<file path="config.mk">
export PLATFORM = ihp-sg13g2
export DESIGN_NAME = mem_stage
export DESIGN_NICKNAME = d
export VERILOG_FILES = /design/src/rtl/core_pkg.sv /design/src/rtl/dmem_req_fsm.sv /design/src/rtl/mem_stage.sv
export SDC_FILE = /design/constraint.sdc
export NUM_CORES = 1
export LEC_CHECK = 0
export BUFFER_PORTS_ARGS = -buffer_cell sg13g2_buf_4
export CAP_MARGIN = 15
export CORE_ASPECT_RATIO = 0.9
export CORE_MARGIN = 20
export CORE_UTILIZATION = 46
export CTS_BUF_LIST = sg13g2_buf_16
export DETAILED_ROUTE_END_ITERATION = 10
export PLACE_DENSITY = 0.82
export SLEW_MARGIN = 25
export SYNTH_ARGS = -nofsm -noshare
export SYNTH_HDL_FRONTEND = slang
export SYNTH_SLANG_ARGS = --single-unit
</file>
<file path="constraint.sdc">
create_clock -name clk -period 1.7 [get_ports clk]
set_input_delay 0.255 -clock clk [delete_from_list [all_inputs] [get_ports clk]]
set_output_delay 0.255 -clock clk [all_outputs]
set_load 0.005 [all_outputs]
</file>
<file path="src/rtl/core_pkg.sv">
// Shared core package: pipeline bundles between EX, MEM and WB, plus MEM-stage FSM encodings.
package core_pkg;

  localparam logic [1:0] RESULTSRC_LOAD = 2'b01;

  localparam logic [1:0] ST_IDLE   = 2'b00;
  localparam logic [1:0] ST_REQ    = 2'b01;
  localparam logic [1:0] ST_RDWAIT = 2'b10;

  typedef struct packed {
    logic [31:0] aluresult;
    logic [31:0] writedata;
    logic [31:0] pcplus4;
    logic [4:0]  rd;
    logic        regwrite;
    logic [1:0]  resultsrc;
    logic        memwrite;
  } ex_mem_t;

  typedef struct packed {
    logic [31:0] readdata;
    logic [31:0] aluresult;
    logic [31:0] pcplus4;
    logic [4:0]  rd;
    logic        regwrite;
    logic [1:0]  resultsrc;
  } mem_wb_t;

endpackage

</file>
<file path="src/rtl/dmem_req_fsm.sv">
// Data-memory request sequencer (IDLE/REQ/RDWAIT). Optional bus timeout under MEM_STAGE_TIMEOUT_EN.
module dmem_req_fsm
  import core_pkg::*;
#(
  parameter int TIMEOUT_CYCLES = 16
) (
  input  logic       clk,
  input  logic       rst,
  input  logic       start,
  input  logic       is_load,
  input  logic       gnt,
  input  logic       rvalid,
  output logic       req,
  output logic       done,
  output logic       load_data,
  output logic       timeout,
  output logic [1:0] state_dbg
);

  logic [1:0] state;
  logic [1:0] state_next;
  logic       granted;

  // Handshake: a request is accepted in any cycle where req and gnt are both high;
  // read data is taken on rvalid only in RDWAIT or in the very cycle of the grant.
  assign req       = ((state == ST_IDLE) && start) || (state == ST_REQ);
  assign granted   = req && gnt;
  assign load_data = (granted && is_load && rvalid) || ((state == ST_RDWAIT) && rvalid);
  assign done      = (granted && !is_load) || load_data || timeout;
  assign state_dbg = state;

`ifdef MEM_STAGE_TIMEOUT_EN
  localparam int CW = $clog2(TIMEOUT_CYCLES + 1);
  logic [CW-1:0] cnt;

  assign timeout = (state != ST_IDLE) && (cnt == CW'(TIMEOUT_CYCLES - 1)) && !granted && !load_data;

  always_ff @(posedge clk) begin
    if (rst || (state == ST_IDLE) || (state_next == ST_IDLE)) cnt <= '0;
    else                                                      cnt <= cnt + 1'b1;
  end
`else
  logic unused_timeout_cfg;
  assign unused_timeout_cfg = (TIMEOUT_CYCLES != 0);
  assign timeout = 1'b0;
`endif

  always_comb begin
    state_next = state;
    case (state)
      ST_IDLE: begin
        if (start) begin
          if (granted) state_next = (is_load && !rvalid) ? ST_RDWAIT : ST_IDLE;
          else         state_next = ST_REQ;
        end
      end
      ST_REQ: begin
        if (timeout)      state_next = ST_IDLE;
        else if (granted) state_next = (is_load && !rvalid) ? ST_RDWAIT : ST_IDLE;
      end
      ST_RDWAIT: begin
        if (rvalid || timeout) state_next = ST_IDLE;
      end
      default: state_next = ST_IDLE;
    endcase
  end

  always_ff @(posedge clk) begin
    if (rst) state <= ST_IDLE;
    else     state <= state_next;
  end

endmodule

</file>
<file path="src/rtl/mem_stage.sv">
// Pipeline MEM stage: issues loads/stores, stalls upstream until done, registers the WB bundle.
// Optional bus timeout enabled by defining MEM_STAGE_TIMEOUT_EN.
module mem_stage
  import core_pkg::*;
#(
  parameter int TIMEOUT_CYCLES = 16
) (
  input  logic        clk,
  input  logic        rst,
  input  ex_mem_t     in,
  input  logic        in_valid,
  output logic        stall,
  output mem_wb_t     out,
  output logic        out_valid,
  output logic        misalign,
  output logic        bus_err,
  output logic        dmem_req,
  output logic        dmem_we,
  output logic [31:0] dmem_addr,
  output logic [31:0] dmem_wdata,
  input  logic        dmem_gnt,
  input  logic        dmem_rvalid,
  input  logic [31:0] dmem_rdata
);

  logic       is_load;
  logic       is_mem;
  logic       mis;
  logic       mem_go;
  logic       mem_done;
  logic       load_data;
  logic       timeout;
  logic       complete;
  logic [1:0] fsm_state;

  assign is_load = (in.resultsrc == RESULTSRC_LOAD);
  assign is_mem  = is_load || in.memwrite;
  assign mis     = in_valid && is_mem && (in.aluresult[1:0] != 2'b00);
  assign mem_go  = in_valid && is_mem && !mis;

  dmem_req_fsm #(.TIMEOUT_CYCLES(TIMEOUT_CYCLES)) u_fsm (
    .clk       (clk),
    .rst       (rst),
    .start     (mem_go),
    .is_load   (is_load),
    .gnt       (dmem_gnt),
    .rvalid    (dmem_rvalid),
    .req       (dmem_req),
    .done      (mem_done),
    .load_data (load_data),
    .timeout   (timeout),
    .state_dbg (fsm_state)
  );

  // Upstream holds `in` stable while stalled, so the bus fields are driven straight from it.
  assign dmem_we    = dmem_req && in.memwrite;
  assign dmem_addr  = {in.aluresult[31:2], 2'b00};
  assign dmem_wdata = in.writedata;

  assign stall    = mem_go && !mem_done;
  assign complete = (in_valid && (!is_mem || mis)) || (mem_go && mem_done);

  always_ff @(posedge clk) begin
    if (rst) begin
      out       <= '0;
      out_valid <= 1'b0;
      misalign  <= 1'b0;
      bus_err   <= 1'b0;
    end else begin
      out_valid <= complete;
      misalign  <= mis;
      bus_err   <= timeout;
      if (complete) begin
        out.aluresult <= in.aluresult;
        out.pcplus4   <= in.pcplus4;
        out.rd        <= in.rd;
        out.resultsrc <= in.resultsrc;
        out.regwrite  <= in.regwrite && !mis && !timeout;
        out.readdata  <= load_data ? dmem_rdata : 32'h0;
      end
    end
  end

endmodule
</file>
# Word-level counts from Yosys, hierarchy flattened

Cells that the tools add are included.

Reductions and logical operators: 29
Equal/unequal tests: 6
Mux-type cells: 7

Operators by type and width:

| kind                                                   | number |
|---|---|
| 2-to-1 mux 32 bit                                      | 1 |
| logical AND 1 bit                                      | 15 |
| 2-to-1 mux 2 bit                                       | 5 |
| logical OR 1 bit                                       | 6 |
| case mux 2 bit (3 select lines)                        | 1 |
| zero test 1 bit                                        | 5 |
| equality test 2 x 1 -> 1 bit (second input constant)   | 2 |
| inequality test 2 bit (second input constant)          | 2 |
| AND reduction 3 bit                                    | 1 |
| equality test 2 bit (second input constant)            | 1 |
| zero test 2 bit                                        | 1 |
| inequality test 2 x 1 -> 1 bit (second input constant) | 1 |
| nonzero test 2 bit                                     | 1 |

Input bits: 142
Register bits after elaboration: 108
Output and inout port bits: 174

# Depth between registers and ports, before layout

Gate-level depths: netlist (run 1).

Depth in word-level cells: 15
Gate-level depth with buffers: 8

# Cells and area by module

Synthesis (run 1) repeated with hierarchy kept, for this count alone.

Cell total of the unflattened synthesis: 585
Area, all modules: 9503.8 um2

By module, submodules not included:

| module       | area an instance (um2) | seq. area each (um2) | cells each | instances |
|---|---|---|---|---|
| mem_stage    | 9260.7                 | 5241.8               | 566        | 1 |
| dmem_req_fsm | 243.1                  | 98.0                 | 19         | 1 |

# Least setup slack after synthesis (run 1)

No wires, ideal clock.

Path type: input-to-reg
Start point: input port in[1] (netlist name)
End point: register out[22] (netlist name)
Required time: 1.578 ns
Library setup time: 0.122 ns
Setup slack: 0.434 ns
Arrival: 1.144 ns
Buffers on the path: 3
Stages: 8
Cells stage by stage: nor2b_2 -> o21ai_1 -> a221oi_1 -> buf_4 -> buf_16 -> buf_16 -> mux2_1 -> nor2b_1

Longest elaborated chain between the ends: 15
Elaborated cells on any way between the ends: 20

RTL lines:

| element                          | RTL line                         | RTL |
|---|---|---|
| start, declared                  | mem_stage.sv:10                  | `input ex_mem_t in,` |
| equality test 2 x 1 -> 1 bit (*) | mem_stage.sv:36                  | `assign is_load = (in.resultsrc == RESULTSRC_LOAD);` |
| logical OR 1 bit                 | mem_stage.sv:37                  | `assign is_mem = is_load \|\| in.memwrite;` |
| logical AND 1 bit                | mem_stage.sv:38, mem_stage.sv:39 |  |
| logical AND 1 bit                | mem_stage.sv:38                  | `assign mis = in_valid && is_mem && (in.aluresult[1:0] != 2'b00);` |
| zero test 1 bit                  | mem_stage.sv:39                  | `assign mem_go = in_valid && is_mem && !mis;` |
| logical AND 1 bit                | mem_stage.sv:39                  |  |
| logical AND 1 bit                | dmem_req_fsm.sv:26               | `assign req = ((state == ST_IDLE) && start) \|\| (state == ST_REQ);` |
| logical OR 1 bit                 | dmem_req_fsm.sv:26               |  |
| logical AND 1 bit                | dmem_req_fsm.sv:27               | `assign granted = req && gnt;` |
| logical AND 1 bit (2 in a row)   | dmem_req_fsm.sv:28               | `assign load_data = (granted && is_load && rvalid) \|\| ((state == ST_RDWAIT) && rvalid);` |
| logical OR 1 bit                 | dmem_req_fsm.sv:28               |  |
| logical OR 1 bit                 | dmem_req_fsm.sv:29               | `assign done = (granted && !is_load) \|\| load_data \|\| timeout;` |
| logical AND 1 bit                | mem_stage.sv:61                  | `assign complete = (in_valid && (!is_mem \|\| mis)) \|\| (mem_go && mem_done);` |
| logical OR 1 bit (*)             | mem_stage.sv:61                  |  |
| end, declared                    | mem_stage.sv:13                  | `output mem_wb_t out,` |

Every way passes the cells marked *; elsewhere a longest branch is shown, timed or not.
A chain may end at the register's enable or synchronous reset.

# Worst setup path in the final report (run 1)

Start point: register u_fsm.state[1] (netlist: u_fsm.state_dbg[1])
End point: register out[30] (netlist name)

Longest elaborated chain between the ends: 10
Elaborated cells on any way between the ends: 14

RTL lines:

| element                        | RTL line           | RTL |
|---|---|---|
| start, declared                | dmem_req_fsm.sv:20 | `logic [1:0] state;` |
| start signal, assigned         | dmem_req_fsm.sv:70 | `else state <= state_next;` |
| zero test 2 bit                | dmem_req_fsm.sv:26 |  |
| logical AND 1 bit              | dmem_req_fsm.sv:26 |  |
| logical OR 1 bit               | dmem_req_fsm.sv:26 |  |
| logical AND 1 bit              | dmem_req_fsm.sv:27 |  |
| logical AND 1 bit (2 in a row) | dmem_req_fsm.sv:28 |  |
| logical OR 1 bit               | dmem_req_fsm.sv:28 |  |
| logical OR 1 bit (*)           | dmem_req_fsm.sv:29 |  |
| logical AND 1 bit (*)          | mem_stage.sv:61    |  |
| logical OR 1 bit (*)           | mem_stage.sv:61    |  |

Marked as above.

==> impl_metrics.tcl, run 1 <==
set metrics [dict create \
    outcome "complete, but fails checks" \
    violations "fanout limit" \
    rows 35 \
    chipWidth_um 191 \
    clkTransAtPathRegs_ns 0.03 \
    worst_hold_slack_ns 0.178 \
    fmax_ghz 0.692 \
    p_per_area_nw_per_um2 468 \
    cp-startpoint "u_fsm.state_dbg[1]$_SDFFE_PP0P_" \
    firstDrtPassIters 4 \
    synthSimpleGateAreaFrac_pct 13.8 \
    worst_pin_slew_ns 0.235 \
    grt_antenna_before_repair 0 \
    pre_cts_ws_ns 0.0624 \
    ys.flop_type "dfrbpq_1" \
    drt_drc_violations_left 0 \
    grt_pass1_wl_um 32300 \
    p_leak_nw 505 \
    core_area_um2 19900 \
    first_global_vias 4328 \
    ys_seq_area_share_pct 56.3 \
    min_from "dmem_gnt" \
    antenna_cells 0 \
    arrival_ns 1.54 \
    drive_above_1_share_pct 35.4 \
    cp.required_ns 1.79 \
    clock-sinks 108 \
    cts_resized 0 \
    initial_core_util_pct 47.3 \
    rsz0062_at_grt "no" \
    yosysTopAreaCellShare_pct 56.3 \
    drt-total-wl_um 22100 \
    setup_tns_ns 0 \
    placed_cells 786 \
    vias 3892 \
    die_y_um 176 \
    period_needed_ns 1.45 \
    gp_congestion 0.596 \
    drv_slew 0 \
    cp-start-kind "flip-flop" \
    synth.most_common_cell "dfrbpq_1" \
    synth_comb_area_leader "simple AND/OR/NAND/NOR gates" \
    antenna_left 0 \
    pin_count 316 \
    drv_fanout 1 \
    clock_latency_ns 0.21 \
    place_hpwl_um 18900 \
    synth_xor_area_share_pct 0 \
    finalNetCount 947 \
    endpoint_kind "flip-flop" \
    fin_crit_sh_pct 85.1 \
    overflow 0 \
    crit_fanout 8 \
    cts_tree "done" \
    viasPerCell 4.82 \
    netlist_area_um2 9400 \
    drt-wirelength-per-cell_um 27.3 \
    synthCells 479 \
    root_buffer "buf_16" \
    setup_viol 0 \
    htree_levels 4 \
    synth_area_leader_cell "dfrbpq_1" \
    ir_drop_mv 7.45 \
    avgSynthCellArea_um2 19.6 \
    cts_buffer_depth 2 \
    die_area_um2 33500 \
    first_iter_violations 133 \
    synth_common_cells "108 x dfrbpq_1, 76 x buf_1, 72 x nor2b_1" \
    instances_no_fill 807 \
    skew_ns 0.00505 \
    holdBufCountCts 0 \
    muxShareOfSynthArea_pct 13.5 \
    slew_headroom_pct 90.6 \
    worstHoldPathType "input pin to flip-flop" \
    tap_cells 0 \
    postCtsSetupBuffers 0 \
    finalWorstSetupSlack_ns 0.254 \
    reg2reg_from "u_fsm.state_dbg[1]$_SDFFE_PP0P_" \
    cts_made_buffers 17 \
    synthTopCellsByArea "dfrbpq_1 56%, mux2_1 12%, nor2b_1 7.0%" \
    grt_max_degree 17 \
    io_buffers 248 \
    grt_usage_pct 8.68 \
    ys_types 30 \
    area_delta_synth_final_pct 48.7 \
    maxCapViolations 0 \
    yosys_register_bits 108 \
    synth-compound-area-share_pct 4.29 \
    yosys_warnings 1 \
    path_class "flip-flop to flip-flop" \
    hold_viol_final 0 \
]
worst paths after layout:
| kind | end | slack, ns | cells after the start |
|---|---|---|---|
| hold reg to reg | out[102]$_SDFFE_PP0P_ | 0.30 | 2 |
| setup reg to reg | out[30]$_SDFFE_PP0P_ | 0.25 | 7 |
| hold / removal | u_fsm.state_dbg[0]$_SDFFE_PP0P_ | 0.18 | 2 |
| setup / recovery | out[30]$_SDFFE_PP0P_ | 0.25 | 7 |
state kept, by name, indices dropped and copies added (netlist names):
signal           count
u_fsm.state_dbg      2
misalign             1
out                104
out_valid            1
metal layers:
layer / vias to the layer above / wire [um] / track usage [%] / share of wire [%]
Metal1: 2130 / - / - / -
Metal2: 1720 / 12800 / 22.8 / 58
Metal3: 42 / 9020 / 12.9 / 41
Metal4: 0 / 207 / 0.214 / 0.94
Metal5: - / 0 / 0 / 0
per-stage QoR:
step	instance area, um2	utilization (%)	power [mW]
global route	14000	70.3	6.72
detailed placement	13200	66.3	4.39
finish	14000	70.3	6.54
floorplan	10200	-	4.05
CTS	14000	70.3	6.58
global placement	13200	66.3	4.37
critical path, stage by stage, from the launching register on:
cell      delay, ns
dfrbpq_1       0.23
nor2b_1        0.09
and2_1         0.09
a221oi_1       0.20
buf_2          0.18
buf_1          0.24
mux2_1         0.21
nor2b_1        0.08
cells in the final DEF, fill, tap and decap left out:
cell type	netlist	final
buf_16	4	17
and2_1	4	4
nor2b_1	72	72
a22oi_1	2	2
nand3b_1	33	33
dfrbpq_1	108	108
nor2b_2	1	1
nand3_1	1	1
mux2_2	8	8
nor4_1	1	1
a21oi_1	3	3
nand2b_1	4	4
a21o_1	1	1
tielo	1	3
nor2_2	1	1
a221oi_1	1	1
and3_1	1	1
tiehi	1	108
buf_2	3	11
nor2_1	8	8
inv_1	33	37
or2_1	1	1
buf_4	1	248
mux2_1	61	61
nor3_1	2	2
nand2_1	2	2
buf_1	76	32
o21ai_1	36	36
cell type report:
cell class | count | area, um2
tie cells | 111 | 806
clock inverters | 4 | 21.8
flip-flops and latches | 108 | 5290
multi-input cells | 243 | 2970
repair buffers | 291 | 3930
clock buffers | 17 | 771
fillers | 864 | 5910
inverters | 33 | 180
logic make-up after synthesis:
logic type             after synthesis
AND/OR/NAND/NOR                    131
buffers and inverters              126
flip-flops                         108
multiplexers                        69
AO/OA/AOI/OAI                       43
other                                2
power by group:
group	total [mW]	internal, mW	switching, mW
sequential	3.63	3.59	0.0432
combinational	0.731	0.481	0.250
clock	2.18	1.45	0.725
(Power assumes the default switching activity.)
==> run 2: changes to the inputs <==
Settings changed: GPL_TIMING_DRIVEN from default to 0.
==> run 2 against run 1 <==
The flow still finishes with violations (fanout limit). Register-to-register slack lost 0.15 ns. Flip-flop and latch count is the same. Global-route usage grew 1.2 points. Die area is the same. Combinational power grew 19%. Critical endpoint is now out[38]$_SDFFE_PP0P_. Highest routed layer unchanged.
==> impl_metrics.tcl, run 2 (synthesis results as in run 1) <==
set metrics [dict create \
    antenna_cells 0 \
    mostFrequentLayoutCells "281 x buf_4, 108 x dfrbpq_1, 108 x tiehi" \
    wl_metal3_um 10200 \
    crit_fanout 8 \
    cp_top_family "buffers and inverters" \
    area_delta_synth_final_pct 62.2 \
    drv_fanout 1 \
    root_buffer "buf_16" \
    period_needed_ns 1.60 \
    reg2reg_from "u_fsm.state_dbg[1]$_SDFFE_PP0P_" \
    maxCapViolations 0 \
    vias 4255 \
    worst_pin_slew_ns 0.240 \
    pin_count 316 \
    critPathSlowestCell "dfrbpq_1" \
    overflow 0 \
    slew_headroom_pct 90.4 \
    path_depth 10 \
    worst-path-buf-inv 5 \
    place_hpwl_um 21900 \
    drv_slew 0 \
    p_leak_nw 435 \
    htree_levels 4 \
    drt_drc_violations_left 0 \
    p_per_area_nw_per_um2 437 \
    finalNetCount 1055 \
    drive_above_1_share_pct 35.5 \
    path_class "flip-flop to flip-flop" \
    endpoint_kind "flip-flop" \
    drt-wirelength-per-cell_um 27.3 \
    grt_pass1_wl_um 36600 \
    wl_metal2_um 14500 \
    fin_crit_sh_pct 93.9 \
    postCtsSetupBuffers 0 \
    first_iter_violations 147 \
    fin_area_um2 15200 \
    clock-sinks 108 \
    fmax_ghz 0.626 \
    wl_metal4_um 325 \
    postLayoutCoreUtil_pct 76.7 \
    cts_tree "done" \
    place_area_um2 14400 \
    setup_viol 0 \
    worstHoldPathType "input pin to flip-flop" \
    layout_commonest_cell "buf_4" \
    rows 35 \
    rsz0062_at_grt "no" \
    largest_reg_flops 104 \
    chipWidth_um 191 \
    cp-start-kind "flip-flop" \
    first_global_vias 4691 \
    worstPathCellList "nor2b_1 > and2_1 > a221oi_1 > buf_4 > buf_16 > buf_4 > buf_16 > buf_2 > mux2_1 > nor2b_1" \
    outcome "complete, but fails checks" \
    hold_depth 2 \
    clock_latency_ns 0.21 \
    largest_register "out" \
    clkTransAtPathRegs_ns 0.03 \
    worstHoldEndpoint "u_fsm.state_dbg[0]$_SDFFE_PP0P_" \
    grt_usage_pct 9.85 \
    skew_ns 0.00612 \
    cp.required_ns 1.79 \
    slowest_delay_ns 0.22 \
    drt-total-wl_um 25000 \
    worst_hold_slack_ns 0.181 \
    core_area_um2 19900 \
    grt_max_degree 17 \
    die_area_um2 33500 \
    fillCellCount 860 \
    violations "fanout limit" \
    io_buffers 279 \
    grt_antenna_before_repair 0 \
    cts_buffer_depth 2 \
    firstDrtPassIters 4 \
    r2r_setup_slack_ns 0.10 \
    cts_made_buffers 17 \
    antenna_left 0 \
    ir_drop_mv 7.73 \
    hold_viol_final 0 \
    setup_tns_ns 0 \
    tap_cells 0 \
    initial_core_util_pct 47.3 \
    gp_congestion 0.615 \
    min_from "dmem_gnt" \
    r2r-end "out[38]$_SDFFE_PP0P_" \
    viasPerCell 4.65 \
    die_y_um 176 \
    arrival_ns 1.68 \
    r2r_cells 10 \
]
-- run 2: cell count changes in the layout (fill, tap and decap cells not counted), sizes merged --
cell	delta
buf	+103
dlygate4sd2	+5
-- run 2: how the worst max path moves through the flow --
stage,from,end,slack (ns)
global route,u_fsm.state_dbg[1]$_SDFFE_PP0P_,out[38]$_SDFFE_PP0P_,0.01
CTS,u_fsm.state_dbg[1]$_SDFFE_PP0P_,out[103]$_SDFFE_PP0P_,0.005
finish,u_fsm.state_dbg[1]$_SDFFE_PP0P_,out[38]$_SDFFE_PP0P_,0.10
floorplan,in[1],out[22]$_SDFFE_PP0P_,0.43
global placement,in[1],out[49]$_SDFFE_PP0P_,0.27
detailed placement,in[1],out[38]$_SDFFE_PP0P_,-0.43
-- run 2: metrics by stage --
step	worst slack [ns]	power, mW	cells
2_1_floorplan	0.434	4.05	588
3_3_place_gp	0.266	4.49	867
3_5_place_dp	-0.429	4.52	894
4_1_cts	0.00549	6.71	915
5_1_grt	0.00969	6.86	915
6_report	0.104	6.67	915
-- run 2: area by class of cell --
cell class              count  area, um2  share of cell area [%]
inverters                  33        180                    1.18
plain buffers              93        942                    6.18
tie cells                 111        806                    5.28
multi-input cells         243       2970                    19.5
clock inverters             4       21.8                   0.143
clock buffers              17        771                    5.06
repair buffers            306       4260                    28.0
flip-flops and latches    108       5290                    34.7
-- run 2: what timing repair did --
item | CTS | global route
hold buffers | 0 | 0
endpoints found under the setup margin | 24 | 48
resized for setup | 4 | 4
gates cloned | 0 | 0
-- run 2: report_power, final --
group / internal [mW] / switching (mW)
Combinational: 0.584 / 0.288
Clock: 1.45 / 0.716
Sequential: 3.59 / 0.0420
-- run 2: routing by layer --
metal	part of all wire (%)	track usage, %
Metal5	0	0
Metal4	1.3	0
Metal3	41	14.2
Metal2	58	26.6
==> run 3: changes to the inputs <==
--- a/constraint.sdc
+++ b/constraint.sdc
@@ -3,2 +3,2 @@
 set_output_delay 0.255 -clock clk [all_outputs]
-set_load 0.005 [all_outputs]
+set_load 0.1 [all_outputs]
==> run 3 against run 2 <==
Non-clock buffer count up 1. Register-to-register slack about the same. The flow still finishes with violations (fanout limit). Fmax down 1.1%. Sequential share of layout area about the same. Critical path depth unchanged. Critical endpoint is now out[20]$_SDFFE_PP0P_. Global-route usage up 0.20 points. Clock power about the same. Clock-buffer cell count unchanged. Routed wire length up 2.2%. Core utilization up 0.073 points.
==> impl_metrics.tcl, run 3 (synthesis results as in run 1) <==
set metrics [dict create \
    p_leak_nw 441 \
    cts_tree "done" \
    io_buffers 279 \
    multiInputGateArea_um2 2980 \
    vias 4262 \
    r2r-end "out[20]$_SDFFE_PP0P_" \
    r2r_setup_slack_ns 0.10 \
    largest_reg_flops 104 \
    outcome "complete, but fails checks" \
    die_area_um2 33500 \
    fin_crit_sh_pct 94.9 \
    wl_metal2_um 14700 \
    finalNetCount 1056 \
    design_power_total_mw 7.37 \
    clkTransAtPathRegs_ns 0.03 \
    worstHoldPathType "input pin to flip-flop" \
    drt-wirelength-per-cell_um 27.8 \
    core_area_um2 19900 \
    fmax_ghz 0.620 \
    area_delta_synth_final_pct 62.4 \
    endpoint_kind "flip-flop" \
    rsz0062_at_grt "no" \
    overflow 0 \
    worstHoldEndpoint "u_fsm.state_dbg[0]$_SDFFE_PP0P_" \
    drt-total-wl_um 25500 \
    p_per_area_nw_per_um2 483 \
    root_buffer "buf_16" \
    antenna_left 0 \
    grt_antenna_before_repair 0 \
    cp.required_ns 1.79 \
    drive_above_1_share_pct 35.6 \
    arrival_ns 1.70 \
    clock_latency_ns 0.21 \
    fillCellCount 814 \
    die_y_um 176 \
    gp_congestion 0.616 \
    skew_ns 0.00452 \
    firstDrtPassIters 4 \
    slew_headroom_pct 90.6 \
    largest_register "out" \
    place_hpwl_um 21900 \
    chipWidth_um 191 \
    initial_core_util_pct 47.3 \
    hold_depth 2 \
    tap_cells 0 \
    worstPathCellList "buf_4 > nor2b_2 > o21ai_1 > a221oi_1 > buf_4 > buf_1 > buf_8 > buf_1 > mux2_1 > nor2b_1" \
    pre_cts_ws_ns -0.453 \
    first_iter_violations 183 \
    grt_max_degree 17 \
    violations "fanout limit" \
    r2r_cells 9 \
    drv_fanout 1 \
    mostFrequentLayoutCells "281 x buf_4, 108 x tiehi, 107 x dfrbpq_1" \
    drt_drc_violations_left 0 \
    ir_drop_mv 7.73 \
    fin_area_um2 15300 \
    maxCapViolations 0 \
    regArea_um2 5290 \
    setup_viol 0 \
    critPathSlowestCell "mux2_1" \
    viasPerCell 4.65 \
    finalWorstSetupSlack_ns 0.0865 \
    path_class "input pin to flip-flop" \
    postLayoutCoreUtil_pct 76.8 \
    period_needed_ns 1.61 \
    cp-start-kind "input pin" \
    reg2reg_from "u_fsm.state_dbg[1]$_SDFFE_PP0P_" \
    antenna_cells 0 \
    drv_slew 0 \
    min_from "dmem_gnt" \
    pin_count 316 \
    wl_metal4_um 228 \
    hold_viol_final 0 \
    cts_buffer_depth 2 \
    first_global_vias 4758 \
    htree_levels 4 \
    wl_metal3_um 10600 \
    grt_usage_pct 10.0 \
    place_area_um2 14400 \
    crit_fanout 8 \
    grt_pass1_wl_um 37200 \
    slowest_delay_ns 0.22 \
    cts_made_buffers 17 \
    rows 35 \
    worst_pin_slew_ns 0.236 \
    clock-sinks 108 \
    layout_commonest_cell "buf_4" \
]
[run 3: cell count changes in the layout (fill, tap and decap cells not counted)]
| cell | previous run | this run |
|---|---|---|
| nor3_1 | 2 | 1 |
| nor3_2 | 0 | 1 |
| buf_1 | 96 | 98 |
| buf_2 | 9 | 8 |
| dfrbpq_2 | 0 | 1 |
| dfrbpq_1 | 108 | 107 |
[run 3: how the worst max path moves through the flow]
stage                                                from                    to  slack, ns  depth (start not counted)
after global placement                              in[1]  out[23]$_SDFFE_PP0P_       0.27                          9
final                                               in[1]  out[20]$_SDFFE_PP0P_       0.09                         10
after floorplan                                    in[73]              dmem_req       0.28                          4
after CTS                 u_fsm.state_dbg[1]$_SDFFE_PP0P_  out[28]$_SDFFE_PP0P_       0.04                         10
after detailed placement                            in[1]  out[28]$_SDFFE_PP0P_      -0.45                         11
after global routing      u_fsm.state_dbg[1]$_SDFFE_PP0P_  out[20]$_SDFFE_PP0P_       0.03                          9
[run 3: cell type report]
| class | count | share of cell area, % |
|---|---|---|
| plain buffers | 93 | 6.17 |
| clock buffers | 17 | 5.05 |
| clock inverters | 4 | 0.143 |
| inverters | 33 | 1.18 |
| multi-input cells | 243 | 19.5 |
| flip-flops and latches | 108 | 34.7 |
| tie cells | 111 | 5.28 |
| repair buffers | 307 | 28.0 |
[run 3: power breakdown]
part | internal, mW | switching [mW] | total, mW
registers | 3.59 | 0.0442 | 3.63
logic | 0.601 | 0.963 | 1.56
clock network | 1.45 | 0.723 | 2.17
total | 5.64 | 1.73 | 7.37
[run 3: worst max-delay path, delay by kind of cell]
kind	cells	cell delay, ns
AOI/OAI and AO/OA	2	0.29
and+or+nand+nor	2	0.22
muxes	1	0.22
buffers and inverters	5	0.71
[run 3: routing by layer]
layer / up-vias / GRT usage, % / share of wire, %
Metal1: 2344 / - / -
Metal2: 1879 / 26.8 / 58
Metal3: 39 / 14.8 / 42
Metal4: 0 / 0 / 0.89
Metal5: - / 0 / 0
[run 3: metrics by stage]
step                hold slack (ns)  instances  TNS (ns)
finish                        0.186        916         0
global route                  0.181        916         0
CTS                           0.175        915         0
detailed placement            0.292        894    -15.06
global placement              0.289        867         0
floorplan                     0.303        588         0
[run 3: timing repair]
item                                    CTS  global route
endpoints found under the setup margin   28            34
resized for setup                         6             2
hold buffers                              0             0
setup buffers                             0             1
